`src/rtl/complex_exec_pipe_pkg.sv`:
```
// Shared types and constants for the complex-ALU latency-matching pipe.
package complex_exec_pipe_pkg;
  localparam int DATA_W     = 32;
  localparam int FLAGS_W    = 6;
  localparam int TAG_W      = 7;
  localparam int PIPE_DEPTH = 3;

  // flag field bit positions consumed by writeback
  localparam int FLG_EXECUTED   = 0;
  localparam int FLG_EXCEPTION  = 1;
  localparam int FLG_MISPREDICT = 2;
  localparam int FLG_OVERFLOW   = 3;
  localparam int FLG_DIV_ZERO   = 4;
  localparam int FLG_SYSCALL    = 5;

  typedef struct packed {
    logic [TAG_W-1:0]    tag;
    logic [2*DATA_W-1:0] result;
    logic [FLAGS_W-1:0]  flags;
  } payload_t;

  function automatic int cnt_w(input int depth);
    return $clog2(depth + 1);
  endfunction
endpackage

```
`src/rtl/complex_exec_pipe_stage.sv`:
```
// One pipe stage: valid bit plus payload, loads whenever its slot opens.
module complex_pipe_stage
  import complex_exec_pipe_pkg::*;
(
  input  logic     clk,
  input  logic     reset,
  input  logic     flush,
  input  logic     load,
  input  logic     in_v,
  input  payload_t in_p,
  output logic     v,
  output payload_t p
);
  always_ff @(posedge clk or posedge reset) begin
    if (reset)      v <= 1'b0;
    else if (flush) v <= 1'b0;
    else if (load)  v <= in_v;
  end

  // payload only captures real data; empty-stage contents are don't-care
  always_ff @(posedge clk or posedge reset) begin
    if (reset)                        p <= '0;
    else if (load && in_v && !flush)  p <= in_p;
  end
endmodule

```
`src/rtl/complex_exec_pipe.sv`:
```
// Latency-matching pipe between complex ALU and writeback with bubble collapsing.
module complex_exec_pipe
  import complex_exec_pipe_pkg::*;
#(
  parameter  int DEPTH = PIPE_DEPTH,
  localparam int CNT_W = cnt_w(DEPTH)
) (
  input  logic                clk,
  input  logic                reset,
  input  logic                flush_i,
  input  logic                valid_i,
  output logic                ready_o,
  input  logic [TAG_W-1:0]    tag_i,
  input  logic [2*DATA_W-1:0] result_i,
  input  logic [FLAGS_W-1:0]  flags_i,
  output logic                valid_o,
  input  logic                ready_i,
  output logic [TAG_W-1:0]    tag_o,
  output logic [2*DATA_W-1:0] result_o,
  output logic [FLAGS_W-1:0]  flags_o,
  output logic [CNT_W-1:0]    count_o
);
  logic [DEPTH-1:0] v, load;
  payload_t [DEPTH-1:0] p;
  logic accept, fire;

  assign valid_o = v[DEPTH-1] & ~flush_i;
  assign fire    = valid_o & ready_i;
  assign ready_o = load[0];
  assign accept  = valid_i & ready_o & ~flush_i;

  // a slot opens if it or any stage ahead of it is empty, or the head fires
  always_comb begin : ready_chain
    logic open;
    open = fire;
    load = '0;
    for (int k = DEPTH-1; k >= 0; k--) begin
      open    = open | ~v[k];
      load[k] = open;
    end
  end

  for (genvar k = 0; k < DEPTH; k++) begin : g_stage
    logic     in_v;
    payload_t in_p;
    if (k == 0) begin : g_head_in
      assign in_v = accept;
      assign in_p = '{tag: tag_i, result: result_i, flags: flags_i};
    end else begin : g_chain_in
      assign in_v = v[k-1];
      assign in_p = p[k-1];
    end
    complex_pipe_stage u_stage (
      .clk   (clk),
      .reset (reset),
      .flush (flush_i),
      .load  (load[k]),
      .in_v  (in_v),
      .in_p  (in_p),
      .v     (v[k]),
      .p     (p[k])
    );
  end

  assign tag_o    = p[DEPTH-1].tag;
  assign result_o = p[DEPTH-1].result;
  assign flags_o  = p[DEPTH-1].flags;

  always_ff @(posedge clk or posedge reset) begin
    if (reset)                 count_o <= '0;
    else if (flush_i)          count_o <= '0;
    else if (accept && !fire)  count_o <= count_o + CNT_W'(1);
    else if (fire && !accept)  count_o <= count_o - CNT_W'(1);
  end
endmodule

```
`config.mk`:
```
export PLATFORM = ihp-sg13g2
export DESIGN_NAME = complex_exec_pipe
export DESIGN_NICKNAME = d
export VERILOG_FILES = /design/src/rtl/complex_exec_pipe_pkg.sv /design/src/rtl/complex_exec_pipe_stage.sv /design/src/rtl/complex_exec_pipe.sv
export SDC_FILE = /design/constraint.sdc
export NUM_CORES = 1
export LEC_CHECK = 0
export ABC_AREA = 0
export BUFFER_PORTS_ARGS = -buffer_cell sg13g2_buf_2
export CAP_MARGIN = 20
export CORE_MARGIN = 18
export CORE_UTILIZATION = 30
export DETAILED_ROUTE_END_ITERATION = 8
export SLEW_MARGIN = 25
export SYNTH_ARGS = -nofsm -noshare
export SYNTH_HDL_FRONTEND = slang
export SYNTH_SLANG_ARGS = --single-unit
```
`constraint.sdc`:
```
create_clock -name clk -period 5.08 [get_ports clk]
set_clock_uncertainty 0.05 [all_clocks]
set_input_delay 0.508 -clock clk [delete_from_list [all_inputs] [get_ports clk]]
set_output_delay 0.508 -clock clk [all_outputs]
set_load 0.01 [all_outputs]
```
==> results of run 1 <==
## kinds of logic (layout without fill, tap and decap cells)
group                     after synthesis  in the layout  share of synthesized area (%)
AOI/OAI and AO/OA                       5              5                         0.2832
xor gates and xnor gates                3              3                         0.2616
buffers and inverters                  34            282                          3.728
DFF                                   236            236                          69.45
muxes                                 231            231                          25.25
and+or+nand+nor                        17             17                          1.025
## metrics by stage
| stage | hold WS, ns | power [mW] | util (%) |
|---|---|---|---|
| 2_1_floorplan | 0.2359 | 3.749 | - |
| 3_3_place_gp | 0.2528 | 4.038 | 32.76 |
| 3_5_place_dp | 0.2541 | 4.051 | 32.76 |
| 4_1_cts | 0.2531 | 5.654 | 35.80 |
| 5_1_grt | 0.2647 | 5.801 | 35.80 |
| 6_report | 0.2598 | 5.597 | 35.80 |
## state kept, by name, summed over array words and instances (netlist names)
register and cells:
count_o 2, g_stage.u_stage.v 3, g_stage.u_stage.p 231
## metal layers
layer | up-vias | global-route usage [%] | wire length [um]
Metal2 | 2004 | 11.18 | 14130
Metal1 | 2558 | - | -
Metal5 | - | 0 | 0
Metal4 | 0 | 0 | 138
Metal3 | 12 | 8.537 | 13030
## layout make-up
class | instances | area [um^2] | share of cell area (%)
sequential | 236 | 11560 | 58.59
multi-input combinational | 256 | 4465 | 22.63
timing repair buffer | 234 | 1992 | 10.10
clock buffer | 41 | 1664 | 8.432
inverter | 6 | 38.10 | 0.1931
clock inverter | 1 | 10.89 | 0.05517
## power breakdown
group / internal [mW] / switching [mW]
logic: 0.403 / 0.234
clock network: 1.05 / 0.542
registers: 3.19 / 0.185
## Yosys cell counts (all sizes together)
master    n  area share [%]
dfrbpq  236              69
mux2    231              25
nand3     2            0.11
inv       6            0.23
and2      1           0.054
xnor2     3            0.26
nand3b    1           0.076
nand2     3            0.13
nor4      1           0.065
nand4     2            0.13
o21ai     2            0.11
a22oi     1           0.065
nand2b    1           0.087
buf      28             3.5
nor2b     2            0.11
or3       1           0.087
and3      1           0.076
nor2      1           0.044
a21oi     2            0.11
nor3      1           0.054
## worst max-delay path by stage
stage                  from                       end  slack, ns  cells after the start
floorplan             reset                count_o[0]       0.32                      1
global placement    ready_i  g_stage[0].u_stage.p[75]       2.74                      8
detailed placement  ready_i  g_stage[0].u_stage.p[74]       2.61                      8
CTS                 ready_i  g_stage[0].u_stage.p[74]       2.92                      8
global route        ready_i  g_stage[0].u_stage.p[74]       2.79                      8
finish              ready_i  g_stage[0].u_stage.p[74]       2.95                      8
## cell usage in the layout (no fill, tap or decap), types with 2 or more instances in the layout
master / n
nand4_1: 2
mux2_1: 224
o21ai_1: 2
dfrbpq_1: 236
buf_8: 9
nand2_1: 3
buf_2: 162
nand3_1: 2
xnor2_1: 3
mux2_2: 7
nor2b_1: 2
inv_1: 5
a21oi_1: 2
inv_4: 2
buf_1: 72
buf_16: 32
==> impl_metrics.yaml, run 1 <==
die:
  fp-row-count: 62
  die_area_um2: 73750
  ioPinCount: 163
  taps: 0
  initial_core_util_pct: 30.20
  die_height_um: 271.6
  die_w_um: 271.6
  coreArea_um2: 55120
global_routing:
  grt-ovfl-total: 0
  grt_pass1_vias: 5445
  grt_pass1_wl_um: 40820
  grt_max_degree: 9
  track_usage_pct: 4.871
  antenna_found_initial: 0
sta:
  tightest_slew_ns: 0.3267
  drv_fanout: 0
  finalHoldViolCount: 0
  fmax_ghz: 0.4701
  fin_ws_ns: 2.953
  min_period_over_period_pct: 41.88
  rsz0062_at_grt: "false"
  slew_violations: 0
  fin_crit_ns: 2.127
  slew_headroom_pct: 86.97
  final.setup.tns_ns: 0
  setup_viol: 0
routing:
  wire_per_inst_um: 35.28
  vias: 4574
  ant_nets: 0
  drt_iter0_markers: 147
  wirelength_um: 27300
  vias_per_cell: 5.910
  dr.pass1.iters: 4
  drc: 0
place:
  place.gp.congestion: 0.5087
  place_inst: 732
  dp_hpwl_um: 20750
  dpl-instance-area_um2: 18060
  port_buffers: 162
  dpl_worst_slack_ns: 2.611
worst_setup_path:
  r2r_cells: 7
  cp_cell_sequence: "buf_2 -> nand2b_2 -> o21ai_1 -> buf_1 -> buf_1 -> buf_1 -> buf_1 -> mux2_1"
  critPathLaunchType: "input pin"
  crit_fanout: 8
  reg2reg_to: "g_stage[0].u_stage.p[74]"
  r2r-start: "g_stage[2].u_stage.v"
  setup.worst_path.class: "input pin to flip-flop"
  cp_top_family: "buffers and inverters"
  reg2reg_slack_ns: 3.07
  cp_slowest_cell: "o21ai_1"
  max_stage_delay_ns: 0.30
  required_ns: 5.19
  crit_arrival_ns: 2.24
  cp_common_cell: "buf_1"
  endpoint_kind: "flip-flop"
  crit_buf_inv: 5
synth:
  syn_nets: 608
  syn_avg_cell_area_um2: 31.65
  synth.ff_latch_count: 236
  synth_area_um2: 16650
  ys_warn_count: 1
  syn_inst: 526
  yosysSeqAreaShare_pct: 69.45
  yosysUniqueCellTypes: 24
clocking:
  cts_tree: "done"
  cts_sinks: 236
  cts_hold_buf: 0
  cts_resized: 0
  postCtsSetupBuffers: 0
  clkTransAtPathRegs_ns: 0.03
  h-tree-depth: 3
  clock_latency_ns: 0.29
  root_buffer: "buf_8"
  cts_buffers: 39
  clk_path_buf_depth: 3
final_layout:
  fin_area_um2: 19730
  fin_cells: 774
  final.fill_count: 3296
  drive_gt1_share_pct: 27.65
  syn2layout_area_growth_pct: 18.53
  nets: 855
  n_antenna_cell: 0
hold_path:
  hold_path.class: "flip-flop to flip-flop"
  min-delay-start: "g_stage[0].u_stage.p[59]"
  min_delay_worst_endpoint: "g_stage[1].u_stage.p[59]"
  holdPathStages: 1
power:
  p_per_area_nw_per_um2: 283.7
  p_leak_nw: 2372
  vdd_drop_max_v: 0.002261
status:
  status: "complete, no violations"
flow_run:
  drv_cap: 0
No activity file was read; power rests on OpenSTA's default activity.
==> run 2, diff against run 1 <==
--- a/config.mk
+++ b/config.mk
@@ -5,7 +5,7 @@
 export SDC_FILE = /design/constraint.sdc
 export NUM_CORES = 1
 export LEC_CHECK = 0
-export ABC_AREA = 0
+export ABC_AREA = 1
 export BUFFER_PORTS_ARGS = -buffer_cell sg13g2_buf_2
 export CAP_MARGIN = 20
 export CORE_MARGIN = 18
==> constraint.sdc (replaced) <==
create_clock -name clk -period 1.9 [get_ports clk]
set_clock_uncertainty 0.05 [all_clocks]
set_input_delay 0.19 -clock clk [delete_from_list [all_inputs] [get_ports clk]]
set_output_delay 0.19 -clock clk [all_outputs]
set_load 0.01 [all_outputs]
==> impl_metrics.yaml, run 2 <==
status:
  status: "complete, no violations"
power:
  p_per_area_nw_per_um2: 680.9
  pwr-share-seq_pct: 59.6
  switching_share_pct: 17.51
  p_clk_share_pct: 30.2
  p_leak_nw: 2356
  intPower_mw: 11.56
  switchingPower_mw: 2.454
  p_comb_share_pct: 10.3
  power.total_mw: 14.01
  vdd_drop_max_v: 0.006934
die:
  initial_core_util_pct: 30.62
  die_height_um: 274.7
  die_w_um: 274.7
  fp-row-count: 62
  taps: 0
  coreArea_um2: 55800
  die_area_um2: 75430
  ioPinCount: 163
global_routing:
  track_usage_pct: 5.158
  grt_max_degree: 9
  grt_pass1_vias: 6324
  grt-ovfl-total: 0
  antenna_found_initial: 0
  grt_pass1_wl_um: 45590
sta:
  tightest_slew_ns: 0.3823
  setup_viol: 0
  fmax_ghz: 0.7333
  min_period_over_period_pct: 71.78
  slew_headroom_pct: 84.75
  slew_violations: 0
  rsz0062_at_grt: "false"
  finalHoldViolCount: 0
  drv_fanout: 0
  fin_crit_ns: 1.364
  final.setup.tns_ns: 0
clocking:
  cts_buffers: 39
  postCtsSetupBuffers: 0
  cts_sinks: 236
  clk_path_buf_depth: 3
  clock_latency_ns: 0.29
  clkTransAtPathRegs_ns: 0.02
  root_buffer: "buf_8"
  h-tree-depth: 3
  cts_tree: "done"
synth:
  yosysMostFrequentCell: "dfrbpq_1"
  yosysUniqueCellTypes: 20
  syn_nets: 857
  synth_area_um2: 17090
  syn_avg_cell_area_um2: 22.05
  synth.ff_latch_count: 236
  synthDominantCellAreaShare_pct: 67.66
  yosysSeqAreaShare_pct: 67.66
  syn_inst: 775
  synth_top_cell_by_area: "dfrbpq_1"
  synth_ff_type: "dfrbpq_1"
  synth_common_cells: "dfrbpq_1, nand2_1, inv_1, nor2_1, a21oi_1"
  synthTopCellsByArea: "dfrbpq_1, mux2_1, a21oi_1, o21ai_1, buf_8"
  ys_warn_count: 1
place:
  place_inst: 1016
  dp_hpwl_um: 23300
  port_buffers: 162
  place.gp.congestion: 0.4982
flow_run:
  drv_cap: 0
routing:
  metal3RoutedLength_um: 12470
  drt_iter0_markers: 249
  ant_nets: 0
  wirelength_um: 29640
  dr_wl_metal4_um: 291
  dr.pass1.iters: 4
  vias: 5875
  top_layer: "Metal4"
  drc: 0
  wire_per_inst_um: 27.70
  wl_metal2_um: 16880
  vias_per_cell: 5.491
final_layout:
  nets: 1151
  final.fill_count: 3400
  largest_register: "g_stage.u_stage.p"
  n_antenna_cell: 0
  utilization_pct: 36.89
  top_regs: "g_stage.u_stage.p: 231 flops, g_stage.u_stage.v: 3 flops, count_o: 2 flops"
  seqCellArea_um2: 11560
  largest_reg_flops: 231
  most-common-layout-cells: "dfrbpq_1, buf_2, buf_1"
  multi_input_area_um2: 4188
  fin_cells: 1070
  drive_gt1_share_pct: 22.62
  syn2layout_area_growth_pct: 20.46
  layout_commonest_cell: "dfrbpq_1"
worst_setup_path:
  crit_arrival_ns: 1.47
  cp_slowest_cell: "dfrbpq_1"
  critPathLaunchType: "flip-flop"
  required_ns: 2.00
  crit_buf_inv: 4
  setup.worst_path.class: "flip-flop to flip-flop"
  cp_common_cell: "buf_2"
  cp_top_family: "simple AND/OR/NAND/NOR gates"
  crit_fanout: 8
  cp_cell_sequence: "inv_2 -> nor2_2 -> nand2b_2 -> nand2b_1 -> nand2_2 -> buf_4 -> buf_2 -> buf_2 -> nand2_1 -> o21ai_1"
  max_stage_delay_ns: 0.19
  endpoint_kind: "flip-flop"
hold_path:
  hold_path.class: "input pin to flip-flop"
-- run 2: cell types whose count changed after synthesis, sizes merged, moves of 2 or more --
cell   delta
nand3     +4
nand4     -2
inv      +75
mux2    -154
nor2b     +2
nand2    +86
a21oi    +77
o21ai    +75
buf      +15
nor2     +79
xnor2     -3
-- run 2: routing by layer --
metal   vias to the layer above  GRT usage, %
Metal4                        0             0
Metal2                     2538         13.11
Metal5                        -             0
Metal3                       33         8.052
Metal1                     3304             -
-- run 2: tightest hold or removal path, cell delays in order --
cell	delay [ns]
buf_2	0.05
nor2_1	0.03
a21oi_1	0.03
-- run 2: cell families after synthesis --
logic type             count (synthesis)  share of synthesized area (%)
AND/OR/NAND/NOR                      181                          7.932
multiplexers                          77                          8.177
flip-flops                           236                          67.66
AO/OA/AOI/OAI                        156                          8.315
buffers and inverters                124                          7.826
XOR/XNOR                               1                        0.08495
-- run 2: cell type report --
cell class	instances	area share [%]
repair buffers	296	13.16
multi-input cells	415	20.35
clock buffers	41	8.084
clock inverters	1	0.05289
inverters	81	2.186
flip-flops and latches	236	56.17
-- run 2: final timing paths --
check | startpoint | endpoint | slack, ns | depth (start not counted)
min in group asynchronous | reset | g_stage[2].u_stage.p[61] | 0.25 | 3
worst max-delay path | g_stage[2].u_stage.v | g_stage[1].u_stage.p[10] | 0.54 | 10
max in group asynchronous | reset | g_stage[1].u_stage.p[14] | 1.06 | 5
worst min register to register | g_stage[2].u_stage.p[66] | g_stage[2].u_stage.p[66] | 0.24 | 2
worst min-delay path | tag_i[3] | g_stage[0].u_stage.p[73] | 0.03 | 3
worst max register to register | g_stage[2].u_stage.v | g_stage[1].u_stage.p[10] | 0.54 | 10
-- run 2: power by group through the flow --
stage,Combinational [mW],Sequential [mW],Clock (mW)
detailed placement,1.46,8.42,0
global placement,1.42,8.42,0
finish,1.44,8.35,4.23
CTS,1.47,8.38,4.30
global route,1.61,8.45,4.47
floorplan,0.698,8.41,0
-- run 2: what timing repair did --
action	in CTS	in global routing
endpoints found under the hold margin	6	6
endpoints found under the setup margin	0	0
hold buffers	6	6
gates resized for setup	0	0
-- run 2: metrics by stage --
stage	hold WS (ns)	setup slack [ns]	area, um^2
6_report	0.02725	0.5362	20580
4_1_cts	0.0009161	0.5166	20480
3_3_place_gp	0.2272	0.5088	18710
5_1_grt	0.0008161	0.3701	20580
2_1_floorplan	0.2164	0.4138	17090
3_5_place_dp	0.2307	0.4644	18710
==> run 3, diff against run 2 <==
--- a/config.mk
+++ b/config.mk
@@ -5,7 +5,7 @@
 export SDC_FILE = /design/constraint.sdc
 export NUM_CORES = 1
 export LEC_CHECK = 0
-export ABC_AREA = 1
+export ABC_AREA = 0
 export BUFFER_PORTS_ARGS = -buffer_cell sg13g2_buf_2
 export CAP_MARGIN = 20
 export CORE_MARGIN = 18
==> constraint.sdc (replaced) <==
create_clock -name clk -period 1.3 [get_ports clk]
set_clock_uncertainty 0.05 [all_clocks]
set_input_delay 0.13 -clock clk [delete_from_list [all_inputs] [get_ports clk]]
set_output_delay 0.13 -clock clk [all_outputs]
set_load 0.01 [all_outputs]
==> impl_metrics.yaml, run 3 (same netlist as run 1, synthesis figures left out) <==
sta:
  slew_headroom_pct: 90.84
  finalHoldViolCount: 0
  drv_fanout: 0
  min_period_over_period_pct: 92.16
  rsz0062_at_grt: "false"
  tightest_slew_ns: 0.2296
  fin_crit_ns: 1.198
  fin_ws_ns: 0.1019
  fmax_ghz: 0.8347
  setup_viol: 0
  slew_violations: 0
  final.setup.tns_ns: 0
flow_run:
  drv_cap: 0
worst_setup_path:
  required_ns: 1.42
  crit_buf_inv: 6
  reg2reg_slack_ns: 0.11
  cp_top_family: "buffers and inverters"
  setup.worst_path.class: "input pin to flip-flop"
  endpoint_kind: "flip-flop"
  max_stage_delay_ns: 0.36
  critPathLaunchType: "input pin"
  cp_common_cell: "buf_2"
  r2r_cells: 6
  cp_slowest_cell: "dlygate4sd3_1"
  r2r-start: "g_stage[2].u_stage.v"
  reg2reg_to: "g_stage[1].u_stage.p[43]"
  crit_fanout: 8
  cp_cell_sequence: "dlygate4sd3_1 -> buf_2 -> inv_4 -> nand3_1 -> buf_8 -> buf_2 -> buf_4 -> mux2_1"
  crit_arrival_ns: 1.32
routing:
  drc: 0
  wire_per_inst_um: 32.79
  metal3RoutedLength_um: 13740
  vias: 5057
  ant_nets: 0
  wl_metal2_um: 15120
  dr.pass1.iters: 4
  drt_iter0_markers: 141
  wirelength_um: 28950
  vias_per_cell: 5.727
  dr_wl_metal4_um: 100
clocking:
  postCtsSetupBuffers: 0
  root_buffer: "buf_8"
  clock_latency_ns: 0.29
  cts_sinks: 236
  clk_path_buf_depth: 3
  clkTransAtPathRegs_ns: 0.02
  h-tree-depth: 3
  cts_buffers: 39
  cts_tree: "done"
die:
  fp-row-count: 62
  die_area_um2: 73750
  die_height_um: 271.6
  ioPinCount: 163
  taps: 0
  die_w_um: 271.6
  coreArea_um2: 55120
  initial_core_util_pct: 30.20
global_routing:
  grt-ovfl-total: 0
  antenna_found_initial: 0
  grt_pass1_vias: 5901
  grt_max_degree: 9
  track_usage_pct: 5.232
  grt_pass1_wl_um: 44310
place:
  place.gp.congestion: 0.5078
  port_buffers: 162
  dpl_worst_slack_ns: 0.04483
  place_inst: 765
  dp_hpwl_um: 21950
final_layout:
  syn2layout_area_growth_pct: 29.85
  final.fill_count: 3137
  multi_input_area_um2: 4465
  drive_gt1_share_pct: 30.12
  fin_cells: 883
  n_antenna_cell: 0
  layout_commonest_cell: "dfrbpq_1"
  top_regs: "g_stage.u_stage.p: 231 flops, g_stage.u_stage.v: 3 flops, count_o: 2 flops"
  seqCellArea_um2: 11560
  most-common-layout-cells: "dfrbpq_1, mux2_1, buf_2"
  largest_register: "g_stage.u_stage.p"
  largest_reg_flops: 231
  nets: 964
power:
  p_per_area_nw_per_um2: 1023
  p_leak_nw: 2308
  vdd_drop_max_v: 0.008768
hold_path:
  min_delay_worst_endpoint: "g_stage[0].u_stage.p[66]"
  hold_path.class: "input pin to flip-flop"
  min-delay-start: "result_i[60]"
  holdPathStages: 2
status:
  status: "complete, no violations"
run 3: changes by cell type in the layout (fill, tap and decap cells not counted), sizes merged, moves of 2 or more:
cell and delta:
mux2 +154, a21oi -77, o21ai -75, nand4 +2, nor2b -2, nor2 -79, nand2 -86, buf -17
nand3 -4, inv -75, dlygate4sd3 +64, xnor2 +3
run 3: final cells by class:
class                           count  area share (%)
Inverter                            6          0.2350
Multi-Input combinational cell    256           20.66
Clock inverter                      1         0.05036
Sequential cell                   236           53.48
Timing Repair Buffer              343           17.88
Clock buffer                       41           7.697
run 3: layer usage:
metal / global-route usage (%) / share of wire, %
Metal2: 12.24 / 52
Metal3: 8.954 / 47
Metal4: 0.04084 / 0.35
Metal5: 0 / 0
run 3: report_power, final:
part           switching, mW  internal [mW]
registers              0.731           12.5
logic                  0.958           1.76
clock network           2.12           4.08
total                   3.81           18.3
run 3: how the worst max path moves through the flow:
| stage | start | endpoint | slack (ns) | cells past startpoint |
|---|---|---|---|---|
| after floorplan | g_stage[2].u_stage.v | g_stage[1].u_stage.p[0] | 0.32 | 6 |
| after global placement | ready_i | g_stage[0].u_stage.p[23] | 0.1 | 7 |
| after detailed placement | g_stage[2].u_stage.v | g_stage[1].u_stage.p[22] | 0.04 | 5 |
| after CTS | g_stage[2].u_stage.v | g_stage[1].u_stage.p[19] | 0.05 | 5 |
| after global routing | flush_i | g_stage[2].u_stage.p[22] | 0.04 | 7 |
| final | flush_i | g_stage[1].u_stage.p[43] | 0.10 | 8 |
run 3: through the flow:
stage / instance area, um^2 / util (%) / power [mW] / hold WS [ns]
finish: 21620 / 39.22 / 22.11 / 0.01929
global route: 21620 / 39.22 / 22.92 / 0.0007409
CTS: 21610 / 39.21 / 22.30 / 0.01211
detailed placement: 18700 / 33.92 / 15.92 / 0.2539
global placement: 18690 / 33.91 / 15.85 / 0.2530
floorplan: 16660 / - / 14.50 / 0.2112
run 3: repair_timing:
action,CTS,global route
resized for setup,0,1
setup endpoints to repair,0,8
hold buffers,76,0
hold endpoints to repair,78,0
